## src/rtl/mul_lopd_pkg.sv

```systemverilog
// Shared types and constants for the pipelined leading-one position detector.
// Chunk width is fixed at 8 bits; wider operands are built from several chunks.
package mul_lopd_pkg;

  localparam int LOPD_CHUNK_W = 8;

  function automatic int lopd_pos_w(input int width);
    return $clog2(width);
  endfunction

  typedef struct packed {
    logic [2:0] pos;
    logic       zero;
  } lopd_chunk_t;

endpackage

```

## src/rtl/mul_lopd_chunk8.sv

```systemverilog
// Combinational 8-bit leading-one detector: leading-zero count from bit 7 plus an all-zero flag.
module mul_lopd_chunk8
  import mul_lopd_pkg::*;
(
  input  logic [7:0]  i_data,
  output lopd_chunk_t o_chunk
);

  // Ascending scan so the highest set bit is the last one written and wins.
  always_comb begin
    o_chunk.pos  = 3'd0;
    o_chunk.zero = (i_data == 8'd0);
    for (int i = 0; i < 8; i++) begin
      if (i_data[i]) begin
        o_chunk.pos = 3'(7 - i);
      end
    end
  end

endmodule

```

## src/rtl/mul_lopd_pipe.sv

```systemverilog
// Two-stage pipelined leading-one position detector with valid/ready handshake.
// Define MUL_LOPD_NORM_EN to add o_norm_data, the operand shifted so its leading one sits at the MSB.
module mul_lopd_pipe
  import mul_lopd_pkg::*;
#(
  parameter  int WIDTH  = 16,
  localparam int POS_W  = lopd_pos_w(WIDTH),
  localparam int NCHUNK = WIDTH / LOPD_CHUNK_W
) (
  input  logic             i_clk,
  input  logic             i_rst_n,
  input  logic             i_valid,
  output logic             o_ready,
  input  logic [WIDTH-1:0] i_data,
  output logic             o_valid,
  input  logic             i_ready,
  output logic [POS_W-1:0] o_pos_one,
`ifdef MUL_LOPD_NORM_EN
  output logic             o_zero_flag,
  output logic [WIDTH-1:0] o_norm_data
`else
  output logic             o_zero_flag
`endif
);

  if (WIDTH < 8 || WIDTH > 64 || (WIDTH & (WIDTH - 1)) != 0) begin : g_width_check
    $error("mul_lopd_pipe: WIDTH must be a power of two between 8 and 64");
  end

  lopd_chunk_t      chunk_c  [NCHUNK];
  lopd_chunk_t      s1_chunk [NCHUNK];
  logic             s1_valid;
  logic             s2_valid;
  logic             s1_adv;
  logic             s2_adv;
  logic [POS_W-1:0] pos_c;
  logic             zero_c;
  logic [POS_W-1:0] s2_pos;
  logic             s2_zero;

  for (genvar k = 0; k < NCHUNK; k++) begin : g_chunk
    mul_lopd_chunk8 u_chunk (
      .i_data  (i_data[k*LOPD_CHUNK_W +: LOPD_CHUNK_W]),
      .o_chunk (chunk_c[k])
    );
  end

  assign s2_adv  = !s2_valid || i_ready;
  assign s1_adv  = !s1_valid || s2_adv;
  assign o_ready = !s2_valid || i_ready || !s1_valid;

  // Chunk results are plain data; only the valid bit needs a reset.
  always_ff @(posedge i_clk) begin
    if (!i_rst_n) begin
      s1_valid <= 1'b0;
    end else if (s1_adv) begin
      s1_valid <= i_valid;
    end
  end

  always_ff @(posedge i_clk) begin
    if (s1_adv && i_valid) begin
      s1_chunk <= chunk_c;
    end
  end

  // Most significant non-zero chunk wins; higher k is scanned last so it overrides.
  always_comb begin
    pos_c  = '0;
    zero_c = 1'b1;
    for (int k = 0; k < NCHUNK; k++) begin
      if (!s1_chunk[k].zero) begin
        pos_c  = POS_W'((NCHUNK - 1 - k) * LOPD_CHUNK_W) + POS_W'(s1_chunk[k].pos);
        zero_c = 1'b0;
      end
    end
  end

  always_ff @(posedge i_clk) begin
    if (!i_rst_n) begin
      s2_valid <= 1'b0;
      s2_pos   <= '0;
      s2_zero  <= 1'b0;
    end else if (s2_adv) begin
      s2_valid <= s1_valid;
      if (s1_valid) begin
        s2_pos  <= pos_c;
        s2_zero <= zero_c;
      end
    end
  end

  assign o_valid     = s2_valid;
  assign o_pos_one   = s2_pos;
  assign o_zero_flag = s2_zero;

`ifdef MUL_LOPD_NORM_EN
  logic [WIDTH-1:0] s1_data;
  logic [WIDTH-1:0] s2_norm;

  always_ff @(posedge i_clk) begin
    if (s1_adv && i_valid) begin
      s1_data <= i_data;
    end
  end

  always_ff @(posedge i_clk) begin
    if (!i_rst_n) begin
      s2_norm <= '0;
    end else if (s2_adv && s1_valid) begin
      s2_norm <= zero_c ? '0 : (s1_data << pos_c);
    end
  end

  assign o_norm_data = s2_norm;
`endif

endmodule

```

## config.mk

```make
export PLATFORM = ihp-sg13g2
export DESIGN_NAME = mul_lopd_pipe
export DESIGN_NICKNAME = d
export VERILOG_FILES = /design/src/rtl/mul_lopd_pkg.sv /design/src/rtl/mul_lopd_chunk8.sv /design/src/rtl/mul_lopd_pipe.sv
export SDC_FILE = /design/constraint.sdc
export NUM_CORES = 1
export LEC_CHECK = 0
export BUFFER_PORTS_ARGS = -buffer_cell sg13g2_buf_2
export CAP_MARGIN = 20
export CORE_AREA = 20 20 83 86
export CTS_CLUSTER_SIZE = 4
export DETAILED_ROUTE_END_ITERATION = 8
export DIE_AREA = 0 0 103 106
export PLACE_DENSITY = 0.62
export SLEW_MARGIN = 20
export SYNTH_ARGS = -nofsm -noshare
export SYNTH_HDL_FRONTEND = slang
export SYNTH_SLANG_ARGS = --single-unit
```

## constraint.sdc

```tcl
create_clock -name i_clk -period 2 [get_ports i_clk]
set_clock_uncertainty 0.1 [all_clocks]
set_input_delay 0.2 -clock i_clk [delete_from_list [all_inputs] [get_ports i_clk]]
set_output_delay 0.2 -clock i_clk [all_outputs]
set_load 0.005 [all_outputs]
```

## ihp-sg13g2_excerpts/config.mk

```make
# Excerpt of ihp-sg13g2/config.mk
# A value set with ?= is a default, which the design's own settings replace.
export DONT_USE_CELLS += \
sg13g2_lgcp_1 \
sg13g2_sighold \
sg13g2_slgcp_1 \
sg13g2_dfrbp_2
export MIN_ROUTING_LAYER    ?= Metal2
export MAX_ROUTING_LAYER    ?= Metal5
```

## ihp-sg13g2_excerpts/tech.lef

```lef
# Excerpt of ihp-sg13g2/lef/sg13g2_tech.lef
LAYER Metal2
  TYPE ROUTING ;
  DIRECTION VERTICAL ;
  PITCH 0.48 ;
  WIDTH 0.20 ;
END Metal2
LAYER Metal3
  TYPE ROUTING ;
  DIRECTION HORIZONTAL ;
  PITCH 0.42 ;
  WIDTH 0.20 ;
END Metal3
LAYER Metal4
  TYPE ROUTING ;
  DIRECTION VERTICAL ;
  PITCH 0.48 ;
  WIDTH 0.20 ;
END Metal4
LAYER Metal5
  TYPE ROUTING ;
  DIRECTION HORIZONTAL ;
  PITCH 0.42 ;
  WIDTH 0.20 ;
END Metal5
# Excerpt of ihp-sg13g2/lef/sg13g2_stdcell.lef
SITE CoreSite
  CLASS CORE ;
  SIZE 0.48 BY 3.78 ;
END CoreSite
```

## ihp-sg13g2_excerpts/setRC.tcl

```tcl
# Excerpt of ihp-sg13g2/setRC.tcl
# kohm/um and pF/um, for estimates until the routed wires are extracted.
set_layer_rc -layer Metal2 -resistance 2.53519E-03 -capacitance 1.69121E-04
set_layer_rc -layer Metal3 -resistance 1.54329E-03 -capacitance 1.82832E-04
set_layer_rc -layer Metal4 -resistance 6.31424E-04 -capacitance 1.66454E-04
set_layer_rc -layer Metal5 -resistance 6.84051E-04 -capacitance 8.57431E-05
set_wire_rc -signal -resistance 2.07259E-03 -capacitance 1.73072E-04
set_wire_rc -clock -resistance 2.48603E-03 -capacitance 1.44812E-04
```

## ihp-sg13g2_excerpts/cells.lib

```liberty
/* Parts of the Liberty data used for synthesis and timing (excerpt, values as in the source).
   Cells: for some kinds of gate, the type with the most instances after synthesis (run 1). It also
   covers part of the worst setup path after layout (run 1). Delay tables are given for some arcs of
   that path, cut to the rows and columns near its slews and loads. Where several tables fit an
   arc's edges, the slowest sets its delay; tables that set no delay on this path are left out.
   Further tables are examples, with their first few index points only. Other cells, attributes and
   tables are omitted. */
/* ihp-sg13g2/lib/sg13g2_stdcell_typ_1p20V_25C.lib */
library (sg13g2_stdcell_typ_1p20V_25C) {
  delay_model : table_lookup;
  capacitive_load_unit (1,pf);
  leakage_power_unit : "1pW";
  time_unit : "1ns";
  voltage_unit : "1V";
  nom_temperature : 25;
  nom_voltage : 1.2;
  operating_conditions (sg13g2_stdcell_typ_1p20V_25C) {
    process : 1;
    temperature : 25;
    voltage : 1.2;
  }
  power_lut_template (POWER_7x7ds1) {
    variable_1 : input_transition_time;
    variable_2 : total_output_net_capacitance;
  }
  lu_table_template (TIMING_DELAY_7x7ds1) {
    variable_1 : input_net_transition;
    variable_2 : total_output_net_capacitance;
  }
  power_lut_template (passive_POWER_7x1ds1) {
    variable_1 : input_transition_time;
  }
  cell (sg13g2_a21o_1) {
    area : 12.7008;
    pin (X) {
      direction : "output";
      function : "((A1*A2)+B1)";
      timing () {
        related_pin : "B1";
        timing_sense : positive_unate;
        timing_type : combinational;
        when : "(A1 * !A2)";
        cell_fall (TIMING_DELAY_7x7ds1) {
          index_1 ("0.0186, 0.0966, 0.174");
          index_2 ("0.001, 0.0234, 0.039");
          values ( \
            "0.0901402, 0.154753, 0.190701", \
            "0.12255, 0.187535, 0.223801", \
            "0.146158, 0.212662, 0.249121" \
          );
        }
      }
    }
    pin (A1) {
      direction : "input";
      capacitance : 0.00271758;
      rise_capacitance : 0.00270998;
      fall_capacitance : 0.00272519;
    }
    pin (A2) {
      direction : "input";
      capacitance : 0.00280734;
      rise_capacitance : 0.00285139;
      fall_capacitance : 0.00276328;
    }
    pin (B1) {
      direction : "input";
      capacitance : 0.00263163;
      rise_capacitance : 0.00269596;
      fall_capacitance : 0.00256731;
    }
  }
  cell (sg13g2_a21oi_1) {
    area : 9.072;
    cell_leakage_power : 114.477;
    pin (Y) {
      direction : "output";
      function : "!((A1*A2)+B1)";
    }
    pin (A1) {
      direction : "input";
      capacitance : 0.00301392;
      rise_capacitance : 0.00298592;
      fall_capacitance : 0.00304192;
    }
    pin (A2) {
      direction : "input";
      capacitance : 0.00304949;
      rise_capacitance : 0.00309582;
      fall_capacitance : 0.00300316;
    }
    pin (B1) {
      direction : "input";
      capacitance : 0.00287829;
      rise_capacitance : 0.0029488;
      fall_capacitance : 0.00280779;
    }
  }
  cell (sg13g2_buf_1) {
    area : 7.2576;
    pin (X) {
      direction : "output";
      function : "A";
      timing () {
        related_pin : "A";
        timing_sense : positive_unate;
        timing_type : combinational;
        cell_rise (TIMING_DELAY_7x7ds1) {
          index_1 ("0.0186, 0.0966");
          index_2 ("0.0234, 0.039");
          values ( \
            "0.115315, 0.158891", \
            "0.149228, 0.192875" \
          );
        }
      }
    }
    pin (A) {
      direction : "input";
      capacitance : 0.00226339;
      rise_capacitance : 0.00229273;
      fall_capacitance : 0.00223405;
    }
  }
  cell (sg13g2_dfrbpq_1) {
    area : 48.9888;
    cell_leakage_power : 510.516;
    pin (Q) {
      direction : "output";
      function : "IQ";
      timing () {
        related_pin : "CLK";
        timing_sense : non_unate;
        timing_type : rising_edge;
        cell_rise (TIMING_DELAY_7x7ds1) {
          index_1 ("0.0186, 0.0966");
          index_2 ("0.001, 0.0234, 0.039");
          values ( \
            "0.156312, 0.221556, 0.264872", \
            "0.193883, 0.259702, 0.303134" \
          );
        }
      }
    }
    pin (CLK) {
      direction : "input";
      capacitance : 0.00276968;
      rise_capacitance : 0.00296935;
      fall_capacitance : 0.00253673;
      internal_power () {
        rise_power (passive_POWER_7x1ds1) {
          index_1 ("0.0186, 0.0966, 0.174");
          values ( \
            "0.0110468, 0.0106605, 0.0106869" \
          );
        }
      }
    }
    pin (D) {
      direction : "input";
      capacitance : 0.00141962;
      rise_capacitance : 0.00140953;
      fall_capacitance : 0.00142972;
    }
    pin (RESET_B) {
      direction : "input";
      capacitance : 0.00508666;
      rise_capacitance : 0.00509659;
      fall_capacitance : 0.00507838;
    }
    ff (IQ,IQN) {
      clear : "RESET_B'";
      clocked_on : "CLK";
      next_state : "D";
    }
  }
  cell (sg13g2_nand2_1) {
    area : 7.2576;
    cell_leakage_power : 81.2456;
    pin (Y) {
      direction : "output";
      function : "!(A*B)";
    }
    pin (A) {
      direction : "input";
      capacitance : 0.00288593;
      rise_capacitance : 0.00292764;
      fall_capacitance : 0.00284422;
    }
    pin (B) {
      direction : "input";
      capacitance : 0.00297812;
      rise_capacitance : 0.00309603;
      fall_capacitance : 0.0028602;
    }
  }
  cell (sg13g2_nand3b_1) {
    area : 12.7008;
    pin (Y) {
      direction : "output";
      function : "!(!A_N*B*C)";
      timing () {
        related_pin : "B";
        timing_sense : negative_unate;
        timing_type : combinational;
        cell_fall (TIMING_DELAY_7x7ds1) {
          index_1 ("0.0186, 0.0966");
          index_2 ("0.001, 0.0234");
          values ( \
            "0.0562315, 0.19242", \
            "0.0810279, 0.225939" \
          );
        }
      }
    }
    pin (A_N) {
      direction : "input";
      capacitance : 0.00222256;
      rise_capacitance : 0.00225252;
      fall_capacitance : 0.00219259;
    }
    pin (B) {
      direction : "input";
      capacitance : 0.00297309;
      rise_capacitance : 0.00307879;
      fall_capacitance : 0.00286738;
    }
    pin (C) {
      direction : "input";
      capacitance : 0.00298984;
      rise_capacitance : 0.00311115;
      fall_capacitance : 0.00286853;
    }
  }
  cell (sg13g2_nor2_1) {
    area : 7.2576;
    cell_leakage_power : 82.9235;
    pin (Y) {
      direction : "output";
      function : "!(A+B)";
    }
    pin (A) {
      direction : "input";
      capacitance : 0.00304068;
      rise_capacitance : 0.00301218;
      fall_capacitance : 0.00306918;
    }
    pin (B) {
      direction : "input";
      capacitance : 0.00291906;
      rise_capacitance : 0.00299277;
      fall_capacitance : 0.00284534;
    }
  }
  cell (sg13g2_nor4_1) {
    area : 10.8864;
    pin (Y) {
      direction : "output";
      function : "!(A+B+C+D)";
      timing () {
        related_pin : "A";
        timing_sense : negative_unate;
        timing_type : combinational;
        cell_fall (TIMING_DELAY_7x7ds1) {
          index_1 ("0.0186, 0.0966, 0.174");
          index_2 ("0.001, 0.0234, 0.039");
          values ( \
            "0.0294734, 0.0841917, 0.119816", \
            "0.0639679, 0.132061, 0.169319", \
            "0.0853392, 0.169681, 0.212343" \
          );
        }
      }
    }
    pin (A) {
      direction : "input";
      capacitance : 0.00298675;
      rise_capacitance : 0.0029524;
      fall_capacitance : 0.00302109;
    }
    pin (B) {
      direction : "input";
      capacitance : 0.003003;
      rise_capacitance : 0.00299387;
      fall_capacitance : 0.00301212;
    }
    pin (C) {
      direction : "input";
      capacitance : 0.00297233;
      rise_capacitance : 0.00298617;
      fall_capacitance : 0.00295848;
    }
    pin (D) {
      direction : "input";
      capacitance : 0.00283259;
      rise_capacitance : 0.00292446;
      fall_capacitance : 0.00274073;
    }
  }
  cell (sg13g2_o21ai_1) {
    area : 9.072;
    cell_leakage_power : 126.64;
    pin (Y) {
      direction : "output";
      function : "!((A1+A2)*B1)";
      internal_power () {
        related_pin : "B1";
        rise_power (POWER_7x7ds1) {
          index_1 ("0.0186, 0.0966, 0.174");
          index_2 ("0.001, 0.0234");
          values ( \
            "0.00172614, 0.00224959", \
            "0.00156982, 0.00200902", \
            "0.00172095, 0.00186158" \
          );
        }
      }
    }
    pin (A1) {
      direction : "input";
      capacitance : 0.00337155;
      rise_capacitance : 0.00346418;
      fall_capacitance : 0.00327892;
    }
    pin (A2) {
      direction : "input";
      capacitance : 0.0033406;
      rise_capacitance : 0.00352754;
      fall_capacitance : 0.00315366;
    }
    pin (B1) {
      direction : "input";
      capacitance : 0.00320963;
      rise_capacitance : 0.00329962;
      fall_capacitance : 0.00311964;
    }
  }
}
```

After elaboration in Yosys (flattened, before gate mapping). Cells that the tools add are included.

Flip-flop bits (word level): 15. Bits of input ports: 20. Output and inout port bits: 7. Word-level logic and storage cells: 43.

$add $sub $neg: 1. Muxes and demuxes: 18. Reductions and logical operators: 12.

Operators with widths (number): 3-bit two-way mux (8); 8-bit zero test (2); 2-bit two-way mux (4); 4-bit two-way mux (2); 4-bit OR reduction (2); 4-bit by 3-bit adder with 4-bit output, first input constant (1); 1-bit two-way mux (4); 2-bit OR reduction (2); 1-bit zero test (2); 1-bit logical OR (2); 2-bit AND reduction (1); 1-bit logical AND (1).

Longest topological paths before layout. Gate-level depths: netlist (run 1).

Depth after elaboration: 7. Mapped depth: 5.

By module. Synthesis (run 1) repeated with hierarchy kept, for this count alone.

Cell total of the unflattened synthesis: 89. Area, all modules: 1520.5 µm².

Modules (own cells, without submodules): mul_lopd_pipe (instances 1, cells each 57, area an instance 1208.4 µm²); mul_lopd_chunk8 (instances 2, cells each 16, area an instance 156.0 µm²).

Worst setup path before layout (run 1). OpenSTA, ideal clock, no wires.

Kind: input port to flip-flop. Start point: input i_ready. End point: register s1_chunk[3] (netlist name). Library setup time: 0.117 ns. Arrival: 0.646 ns. Data required time: 1.783 ns. Setup slack: 1.137 ns. Cell stages on the path: 4. Buffers on the path: 1. Cells stage by stage: nand3b_1 nand2_2 buf_8 a21o_1.

Word-level cells in the longest chain between the ends: 3.

RTL lines: start: declaration (line mul_lopd_pipe.sv:16) `input logic i_ready,`; 1-bit logical OR (line mul_lopd_pipe.sv:48) `assign s2_adv = !s2_valid || i_ready;`; 1-bit logical OR (line mul_lopd_pipe.sv:49) `assign s1_adv = !s1_valid || s2_adv;`; 1-bit logical AND (line mul_lopd_pipe.sv:62) `if (s1_adv && i_valid) begin`; end signal: assignment (line mul_lopd_pipe.sv:63) `s1_chunk <= chunk_c;`; end: declaration (line mul_lopd_pipe.sv:31) `lopd_chunk_t s1_chunk [NCHUNK];`.

No other way between the ends. A chain may end at the register's enable or synchronous reset.

Worst setup path in the final report (run 1).
Start point: register s2_valid, in the netlist o_valid. End point: register s1_chunk[3] (netlist name).

Word-level cells in the longest chain between the ends: 4.

RTL lines: start: declaration (line mul_lopd_pipe.sv:33) `logic s2_valid;`; start signal: assignment (line mul_lopd_pipe.sv:85) `s2_valid <= s1_valid;`; 1-bit zero test (line mul_lopd_pipe.sv:48); 1-bit logical OR (line mul_lopd_pipe.sv:48); 1-bit logical OR (line mul_lopd_pipe.sv:49); 1-bit logical AND (line mul_lopd_pipe.sv:62).

No other way between the ends.

Cells and area after synthesis (run 1), for the excerpt's cell types.
Cells by type: dfrbpq_1 (number 15, area 734.8 µm²); o21ai_1 (number 10, area 90.7 µm²); a21oi_1 (number 9, area 81.6 µm²); nand2_1 (number 8, area 58.1 µm²); nor2_1 (number 7, area 50.8 µm²); a21o_1 (number 3, area 38.1 µm²); nor4_1 (number 2, area 21.8 µm²); nand3b_1 (number 1, area 12.7 µm²); other types (14) (number 33, area 304.7 µm²); total (number 88, area 1393.3 µm²).

Cell delays on the worst setup path of the routed design (run 1). Loads are pin plus wire capacitance. Wire resistance can move a delay away from a plain table lookup.

Kind: flip-flop to flip-flop. Clock arrival at the launching flip-flop: 0.1711 ns.

Arcs: dfrbpq_1 (arc CLK->Q, edge in and out rise->rise, input wire delay 0.0000 ns, input transition 0.0454 ns, output load 0.0110 pF, cell delay 0.1985 ns, arrival at the output 0.3696 ns); nand3b_1 (arc B->Y, edge in and out rise->fall, input wire delay 0.0001 ns, input transition 0.0540 ns, output load 0.0163 pF, cell delay 0.1630 ns, arrival at the output 0.5328 ns); nand2_2 (arc B->Y, edge in and out fall->rise, input wire delay 0.0002 ns, input transition 0.1565 ns, output load 0.0223 pF, cell delay 0.1058 ns, arrival at the output 0.6387 ns); buf_1 (arc A->X, edge in and out rise->rise, input wire delay 0.0002 ns, input transition 0.0799 ns, output load 0.0317 pF, cell delay 0.1649 ns, arrival at the output 0.8038 ns); nor4_1 (arc A->Y, edge in and out rise->fall, input wire delay 0.0004 ns, input transition 0.1349 ns, output load 0.0034 pF, cell delay 0.0826 ns, arrival at the output 0.8868 ns); a21o_1 (arc B1->X, edge in and out fall->fall, input wire delay 0.0000 ns, input transition 0.0530 ns, output load 0.0024 pF, cell delay 0.1086 ns, arrival at the output 0.9955 ns).

Arrival: 0.9955 ns. Data required time: 1.9614 ns. Setup slack: 0.9660 ns.

==> results of run 1 <==
==> per-stage QoR <==
step / hold WS (ns) / area (um^2) / std cells / power (uW)
final: 0.100 / 1760 / 134 / 591
after global routing: 0.0938 / 1760 / 134 / 614
after CTS: 0.0925 / 1760 / 134 / 597
after detailed placement: 0.181 / 1710 / 128 / 485
after global placement: 0.179 / 1710 / 128 / 483
after floorplan: 0.163 / 1500 / 102 / 461
==> final cells by class <==
| type | instances | area (um^2) |
|---|---|---|
| Multi-Input combinational cell | 63 | 581 |
| Sequential cell | 15 | 735 |
| Fill cell | 232 | 2010 |
| Clock inverter | 1 | 5.44 |
| Inverter | 7 | 38.1 |
| Timing Repair Buffer | 28 | 250 |
| Clock buffer | 5 | 45.4 |
| Tie cell | 15 | 109 |
==> worst paths after layout <==
check / startpoint / end
max reg2reg: o_valid / s1_chunk[3]
min reg2reg: s1_chunk[1] / s1_chunk[1]
max: o_valid / s1_chunk[3]
min: i_rst_n / o_pos_one[1]
==> layout by cell type, fill, tap and decap left out, types with 2 or more instances in the layout <==
master    netlist  routed
nand3_1         2       2
or2_1           3       3
a22oi_1         4       4
o21ai_1        10      10
inv_1           7       8
nor4_1          2       2
nor2b_1         2       2
tiehi           1      15
nand2_1         8       8
buf_1           0       2
buf_2           1      31
a21o_1          3       3
nor3_1          3       3
nand2b_1        5       5
dfrbpq_1       15      15
a21oi_1         9       9
nor2_1          7       7
==> worst min-delay path, cell delays in order <==
cell and delay [ns]:
buf_2 0.07, o21ai_1 0.04, a21oi_1 0.03
==> layer usage <==
metal	GRT usage, %	wire (um)	vias up
Metal1	-	-	391
Metal2	9.38	1420	291
Metal3	5.46	1140	2
Metal4	0	12	0
Metal5	0	0	-
==> cells by family (layout without fill, tap and decap cells) <==
kind of cell    count (synthesis)  after routing  synth area share, %
compound gates                 27             27                 19.3
flops                          15             15                 52.7
other cells                     1             15                0.521
buf+inv                         9             41                 5.08
simple gates                   36             36                 22.4
==> registers in the layout, summed over array words and instances, names as in the netlist <==
register and flops:
s1_chunk 8, s1_valid 1, o_valid 1, o_zero_flag 1, o_pos_one 4
==> power by group through the flow <==
| stage | registers (uW) | clock network, uW | logic [uW] |
|---|---|---|---|
| 3_5_place_dp | 433 | 0 | 51.7 |
| 6_report | 427 | 112 | 51.9 |
| 2_1_floorplan | 432 | 0 | 29.2 |
| 5_1_grt | 428 | 127 | 58.7 |
| 3_3_place_gp | 433 | 0 | 50.4 |
| 4_1_cts | 427 | 118 | 51.9 |
==> results.py, run 1 <==
metrics = {
    "worst_setup_path": {
        "r2r_cells": 5,
        "cp_cell_sequence": "nand3b_1 > nand2_2 > buf_1 > nor4_1 > a21o_1",
        "crit_arrival_ns": 1.00,
        "r2r_slack_ns": 0.97,
        "cp.depth": 5,
        "critPathMaxStageDelay_ns": 0.20,
        "path_buf_inv": 1,
        "cp_slowest_cell": "dfrbpq_1",
        "critPathMaxFanout": 8,
        "startpoint_type": "register",
        "worst-setup-path-type": "register to register",
        "endpoint_kind": "register",
        "crit_family": "simple AND/OR/NAND/NOR gates",
        "crit_required_ns": 1.96,
    },
    "floorplanning": {
        "die_h_um": 106,
        "die_area_um2": 10900,
        "tap_cells": 0,
        "start_util_pct": 36.9,
        "fp.dieW_um": 103,
        "core.rowCount": 16,
        "ios": 27,
        "core_area_um2": 3770,
    },
    "placed_design": {
        "portBuffers": 26,
        "post-place-ws_ns": 0.891,
        "dp_hpwl_mm": 2.17,
        "gp_congestion": 0.539,
    },
    "cells_and_area": {
        "layout-drive-gt1-share_pct": 23.9,
        "nNetsFinal": 155,
        "utilization_pct": 46.7,
        "n_antenna_cell": 0,
        "synthToLayoutAreaGrowth_pct": 26.6,
    },
    "hold_path": {
        "hp-class": "input pin to register",
        "min_path_cells": 3,
    },
    "global_routing": {
        "grt_max_degree": 9,
        "grtUsageTotal_pct": 3.56,
        "antenna_found_initial": 0,
        "grt-ovfl-total": 0,
        "grt_pass1_vias": 710,
        "grt_pass1_wl_mm": 4.15,
    },
    "power": {
        "p_sw_share_pct": 15.6,
        "p_per_area_nw_per_um2": 335,
        "combPwrFrac_pct": 8.8,
        "p_sw_uw": 92.4,
        "ir_worst_vdd_mv": 2.74,
        "pwr-share-clk_pct": 19.0,
        "p_int_uw": 499,
        "seqPwrFrac_pct": 72.3,
        "power_leakage_uw": 0.132,
    },
    "timing": {
        "relSlewSlack_pct": 91.1,
        "fmax_mhz": 967,
        "drv_fanout": 0,
        "fin_ws_ns": 0.966,
        "drv_slew": 0,
        "rsz0062_at_grt": "false",
        "worst_pin_slew_ns": 0.223,
        "fin_setup_tns_ns": 0,
        "period_needed_ns": 1.03,
        "min_period_over_period_pct": 51.7,
        "hold_viol": 0,
        "setup_viol_count_final": 0,
    },
    "logic_synthesis": {
        "synth.most_common_cell": "dfrbpq_1",
        "synthCells": 88,
        "synthTopCellsByCount": "15 x dfrbpq_1, 10 x o21ai_1, 9 x a21oi_1",
        "yosys.area.top_type": "dfrbpq_1",
        "syn_area_per_cell_um2": 15.8,
        "ys.flop_type": "dfrbpq_1",
        "yosysSeqAreaShare_pct": 52.7,
        "synth.area.top_cells": "dfrbpq_1 53%, o21ai_1 6.5%, a21oi_1 5.9%",
        "ys_types": 22,
        "ys_warn_count": 1,
        "yosys_register_bits": 15,
        "mappedNetlistArea_um2": 1390,
        "synth_top_area_share_pct": 52.7,
    },
    "clock_tree": {
        "clkSlewWorstSetupHoldPaths_ns": 0.05,
        "cts_hold_buf": 0,
        "htree_num_levels": 2,
        "clock-sinks": 15,
        "root_buffer": "buf_2",
        "cts_setup_buffers": 0,
        "cts_buffer_depth": 2,
        "cts_buffers": 5,
        "clock_latency_ns": 0.17,
        "cts_resized": 0,
        "tritoncts": "built",
    },
    "routing": {
        "num_vias": 684,
        "ant_nets": 0,
        "drt_pass1_iterations": 4,
        "routed_wl_mm": 2.57,
        "drcViolationCount": 0,
        "drtIter0Drc": 60,
        "viasPerCell": 5.10,
        "post_drt_wl_per_cell_um": 19.2,
    },
    "outcome": {
        "run_status": "finished, final reports clean",
    },
    "job": {
        "drv_cap": 0,
    },
}
No activity file was read; power rests on OpenSTA's default activity.
==> run 2: changes to the inputs <==
==> constraint.sdc (replaced) <==
create_clock -name i_clk -period 1 [get_ports i_clk]
set_clock_uncertainty 0.1 [all_clocks]
set_input_delay 0.1 -clock i_clk [delete_from_list [all_inputs] [get_ports i_clk]]
set_output_delay 0.1 -clock i_clk [all_outputs]
set_load 0.005 [all_outputs]
==> results.py, run 2 (synthesis gave the netlist of run 1 again) <==
metrics = {
    "routing": {
        "metal3_length_mm": 1.18,
        "routed_wl_mm": 2.74,
        "drt_pass1_iterations": 4,
        "post_drt_wl_per_cell_um": 20.0,
        "drcViolationCount": 0,
        "viasPerCell": 5.01,
        "wirelength_metal2_mm": 1.53,
        "ant_nets": 0,
        "drtIter0Drc": 21,
        "wl_metal4_um": 24,
        "num_vias": 686,
    },
    "worst_setup_path": {
        "endpoint_kind": "output pin",
        "worst-setup-path-type": "register to output pin",
        "startpoint": "o_valid",
        "cp_slowest_cell": "dfrbpq_1",
        "r2r_slack_ns": 0.11,
        "critPathMaxFanout": 3,
        "r2r-end": "s1_chunk[7]",
        "startpoint_type": "register",
        "timing.rr.start": "o_valid",
        "cp_cell_sequence": "nand3b_1 > buf_1 > buf_2",
        "critPathMaxStageDelay_ns": 0.21,
        "crit_required_ns": 0.80,
        "r2r_cells": 5,
        "crit_arrival_ns": 0.72,
    },
    "global_routing": {
        "grt_pass1_wl_mm": 4.51,
        "grtUsageTotal_pct": 3.99,
        "grt-ovfl-total": 0,
        "antenna_found_initial": 0,
        "grt_max_degree": 9,
        "grt_pass1_vias": 756,
    },
    "cells_and_area": {
        "regMostFlops": "s1_chunk",
        "n_antenna_cell": 0,
        "final_common_cell": "buf_2",
        "design_area_um2": 1800,
        "final_cell_mix": "33 x buf_2, 15 x dfrbpq_1, 15 x tiehi, 10 x o21ai_1, 9 x a21oi_1",
        "nNetsFinal": 158,
        "nFillCells": 253,
        "layout-drive-gt1-share_pct": 24.8,
        "largest_reg_flops": 8,
        "synthToLayoutAreaGrowth_pct": 29.0,
    },
    "floorplanning": {
        "tap_cells": 0,
        "fp.dieW_um": 103,
        "core_area_um2": 3770,
        "die_area_um2": 10900,
        "core.rowCount": 16,
        "ios": 27,
        "die_h_um": 106,
        "start_util_pct": 36.9,
    },
    "clock_tree": {
        "cts_buffers": 5,
        "root_buffer": "buf_2",
        "clock_latency_ns": 0.18,
        "htree_num_levels": 2,
        "clkSlewWorstSetupHoldPaths_ns": 0.05,
        "cts_resized": 0,
        "clock-sinks": 15,
        "tritoncts": "built",
        "cts_buffer_depth": 2,
    },
    "timing": {
        "drv_slew": 0,
        "min_period_over_period_pct": 92.4,
        "rsz0062_at_grt": "false",
        "hold_viol": 0,
        "fmax_mhz": 1080,
        "period_needed_ns": 0.924,
        "fin_setup_tns_ns": 0,
        "drv_fanout": 0,
        "worst_pin_slew_ns": 0.236,
        "relSlewSlack_pct": 90.6,
        "setup_viol_count_final": 0,
    },
    "outcome": {
        "run_status": "finished, final reports clean",
    },
    "power": {
        "p_per_area_nw_per_um2": 667,
        "ir_worst_vdd_mv": 3.76,
        "power_leakage_uw": 0.125,
    },
    "placed_design": {
        "dp_hpwl_mm": 2.33,
        "portBuffers": 26,
        "gp_congestion": 0.554,
        "dpl-instance-area_um2": 1720,
    },
    "hold_path": {
        "min_path_cells": 3,
        "hp-class": "input pin to register",
        "min_from": "i_valid",
        "holdPathEnd": "s1_valid",
    },
    "job": {
        "drv_cap": 0,
    },
}
## run 2: cell types whose count changed in the layout (fill, tap and decap cells not counted), sizes merged
| cell | change |
|---|---|
| dlygate4sd3 | +1 |
| buf | +2 |
## run 2: timing repair
action                     in CTS  in global routing
hold endpoints to repair        3                  0
setup endpoints to repair       0                  1
hold buffers                    1                  0
setup buffers                   0                  1
## run 2: worst max path at each step
stage / end / slack, ns / depth (start not counted)
global route: o_ready / 0.02 / 3
finish: o_ready / 0.08 / 3
floorplan: s1_chunk[3] / 0.16 / 4
CTS: o_ready / 0.06 / 3
global placement: s1_chunk[7] / 0.13 / 6
detailed placement: s1_chunk[7] / 0.1 / 5
## run 2: layer usage
| layer | vias to the layer above | GRT usage (%) | part of all wire (%) |
|---|---|---|---|
| Metal5 | - | 0 | 0 |
| Metal4 | 0 | 0 | 0.88 |
| Metal3 | 6 | 6.19 | 43 |
| Metal2 | 284 | 10.4 | 56 |
| Metal1 | 396 | - | - |
## run 2: power by group
part,switching (uW),internal [uW]
Combinational,53.9,55.0
Clock,134,102
Sequential,11.2,844
Total,199,1000
## run 2: per-stage QoR
| stage | hold WS, ns | setup slack (ns) | utilization, % | std cells | power [uW] |
|---|---|---|---|---|---|
| 2_1_floorplan | 0.0871 | 0.159 | - | 102 | 921 |
| 3_3_place_gp | 0.180 | 0.129 | 45.7 | 129 | 969 |
| 3_5_place_dp | 0.185 | 0.0968 | 45.7 | 129 | 973 |
| 4_1_cts | 0.00680 | 0.0589 | 47.5 | 136 | 1210 |
| 5_1_grt | 0.0105 | 0.0157 | 47.6 | 137 | 1250 |
| 6_report | 0.0121 | 0.0761 | 47.6 | 137 | 1200 |
## run 2: critical path: cells and delay by family, from the launching register on
kind                   cells  cell delay, ns
DFF                        1            0.21
and+or+nand+nor            1            0.13
buffers and inverters      2            0.21
## run 2: area by class of cell
type / instances / area, um^2 / area share (%)
Inverter: 7 / 38.1 / 2.12
Clock buffer: 5 / 45.4 / 2.52
Clock inverter: 1 / 5.44 / 0.303
Tie cell: 15 / 109 / 6.05
Sequential cell: 15 / 735 / 40.9
Timing Repair Buffer: 31 / 285 / 15.8
Multi-Input combinational cell: 63 / 581 / 32.3
==> run 3: changes to the inputs <==
--- a/config.mk
+++ b/config.mk
@@ -11,6 +11,7 @@
 export CTS_CLUSTER_SIZE = 4
 export DETAILED_ROUTE_END_ITERATION = 8
 export DIE_AREA = 0 0 103 106
+export HOLD_SLACK_MARGIN = 0.06
 export PLACE_DENSITY = 0.62
 export SLEW_MARGIN = 20
 export SYNTH_ARGS = -nofsm -noshare
==> results.py, run 3 (synthesis gave the netlist of run 1 again) <==
metrics = {
    "timing": {
        "drv_slew": 0,
        "hold_viol": 0,
        "relSlewSlack_pct": 93.7,
        "setup_viol_count_final": 0,
        "worst_pin_slew_ns": 0.159,
        "period_needed_ns": 0.967,
        "fmax_mhz": 1030,
        "min_period_over_period_pct": 96.7,
        "drv_fanout": 0,
    },
    "clock_tree": {
        "tritoncts": "built",
        "clock_latency_ns": 0.18,
        "root_buffer": "buf_2",
        "htree_num_levels": 2,
        "clkSlewWorstSetupHoldPaths_ns": 0.05,
        "cts_buffers": 5,
        "clock-sinks": 15,
        "cts_buffer_depth": 2,
    },
    "floorplanning": {
        "core.rowCount": 16,
        "fp.dieW_um": 103,
        "die_h_um": 106,
        "ios": 27,
        "tap_cells": 0,
        "start_util_pct": 36.9,
        "core_area_um2": 3770,
        "die_area_um2": 10900,
    },
    "cells_and_area": {
        "layout-drive-gt1-share_pct": 24.8,
        "regMostFlops": "s1_chunk",
        "final_common_cell": "buf_2",
        "n_antenna_cell": 0,
        "finalNonFillerCells": 149,
        "design_area_um2": 2010,
        "nNetsFinal": 170,
        "largest_reg_flops": 8,
        "synthToLayoutAreaGrowth_pct": 44.3,
        "final_cell_mix": "33 x buf_2, 15 x tiehi, 14 x dfrbpq_1, 12 x dlygate4sd3_1, 10 x o21ai_1",
    },
    "worst_setup_path": {
        "worst-setup-path-type": "input pin to register",
        "cp_slowest_cell": "dlygate4sd3_1",
        "crit_top_cell": "o21ai_1",
        "critPathMaxFanout": 3,
        "crit_required_ns": 0.95,
        "crit_arrival_ns": 0.92,
        "critPathMaxStageDelay_ns": 0.35,
        "endpoint_kind": "register",
        "startpoint_type": "input pin",
        "cp_cell_sequence": "dlygate4sd3_1 > buf_2 > nor2_1 > a221oi_1 > o21ai_1 > o21ai_1",
        "r2r_cells": 5,
    },
    "placed_design": {
        "dpl-instance-area_um2": 1720,
        "gp_congestion": 0.554,
        "portBuffers": 26,
        "dp_hpwl_mm": 2.33,
        "dp.cells": 129,
    },
    "routing": {
        "drtIter0Drc": 29,
        "routed_wl_mm": 3.05,
        "drt_pass1_iterations": 4,
        "num_vias": 744,
        "ant_nets": 0,
        "drcViolationCount": 0,
        "wl_metal4_um": 47,
        "post_drt_wl_per_cell_um": 20.5,
        "metal3_length_mm": 1.21,
        "wirelength_metal2_mm": 1.79,
        "viasPerCell": 4.99,
    },
    "outcome": {
        "run_status": "finished, final reports clean",
    },
    "global_routing": {
        "grt-ovfl-total": 0,
        "grtUsageTotal_pct": 4.26,
        "grt_max_degree": 9,
        "antenna_found_initial": 0,
        "grt_pass1_vias": 795,
        "grt_pass1_wl_mm": 4.85,
    },
    "job": {
        "drv_cap": 0,
    },
    "power": {
        "power_leakage_uw": 0.117,
        "p_per_area_nw_per_um2": 615,
        "ir_worst_vdd_mv": 4.19,
    },
    "hold_path": {
        "min_path_cells": 4,
        "hp-class": "input pin to register",
    },
}
run 3: cell types whose count changed in the layout (fill, tap and decap cells not counted), sizes merged:
cell / before / now
dlygate4sd2: 0 / 1
dlygate4sd3: 1 / 12
run 3: per-layer routing:
layer | track usage, % | vias to the layer above | part of all wire, %
Metal2 | 11.6 | 312 | 59
Metal5 | 0 | - | 0
Metal1 | - | 420 | -
Metal3 | 6.25 | 12 | 40
Metal4 | 0 | 0 | 1.5
run 3: area by class of cell:
cell class	count	area (um^2)
Multi-Input combinational cell	63	597
Inverter	7	38.1
Tie cell	15	109
Clock buffer	5	45.4
Fill cell	239	1760
Timing Repair Buffer	43	479
Clock inverter	1	5.44
Sequential cell	15	737
run 3: timing repair:
action / 4_1_cts / 5_1_grt
gates resized for setup: 0 / 4
endpoints found under the setup margin: 0 / 4
hold buffers: 10 / 3
endpoints found under the hold margin: 12 / 1
setup buffers: 0 / 1
run 3: per-stage QoR:
step | TNS [ns] | setup slack (ns) | hold WS, ns | total power (uW) | utilization [%]
2_1_floorplan | 0 | 0.159 | 0.0871 | 921 | -
3_3_place_gp | 0 | 0.129 | 0.180 | 969 | 45.7
3_5_place_dp | 0 | 0.0968 | 0.185 | 973 | 45.7
4_1_cts | 0 | 0.0194 | 0.0615 | 1230 | 51.3
5_1_grt | -0.0124 | -0.0124 | 0.0682 | 1280 | 53.3
6_report | 0 | 0.0330 | 0.0691 | 1240 | 53.3
run 3: final timing paths:
kind | from | end | slack (ns)
worst max register to register | s1_valid | s1_chunk[7] | 0.09
worst min-delay path | i_data[4] | s1_chunk[7] | 0.07
worst max-delay path | i_data[2] | s1_chunk[5] | 0.03
worst min register to register | s1_chunk[7] | s1_chunk[7] | 0.20
run 3: power breakdown:
group	internal, uW	switching, uW
logic	79.4	59.7
registers	845	12.1
clock network	102	138
run 3: critical path, delay by kind of cell:
| kind | cells | cell delay [ns] |
|---|---|---|
| AOI/OAI and AO/OA | 3 | 0.33 |
| buffers and inverters | 2 | 0.44 |
| and+or+nand+nor | 1 | 0.04 |
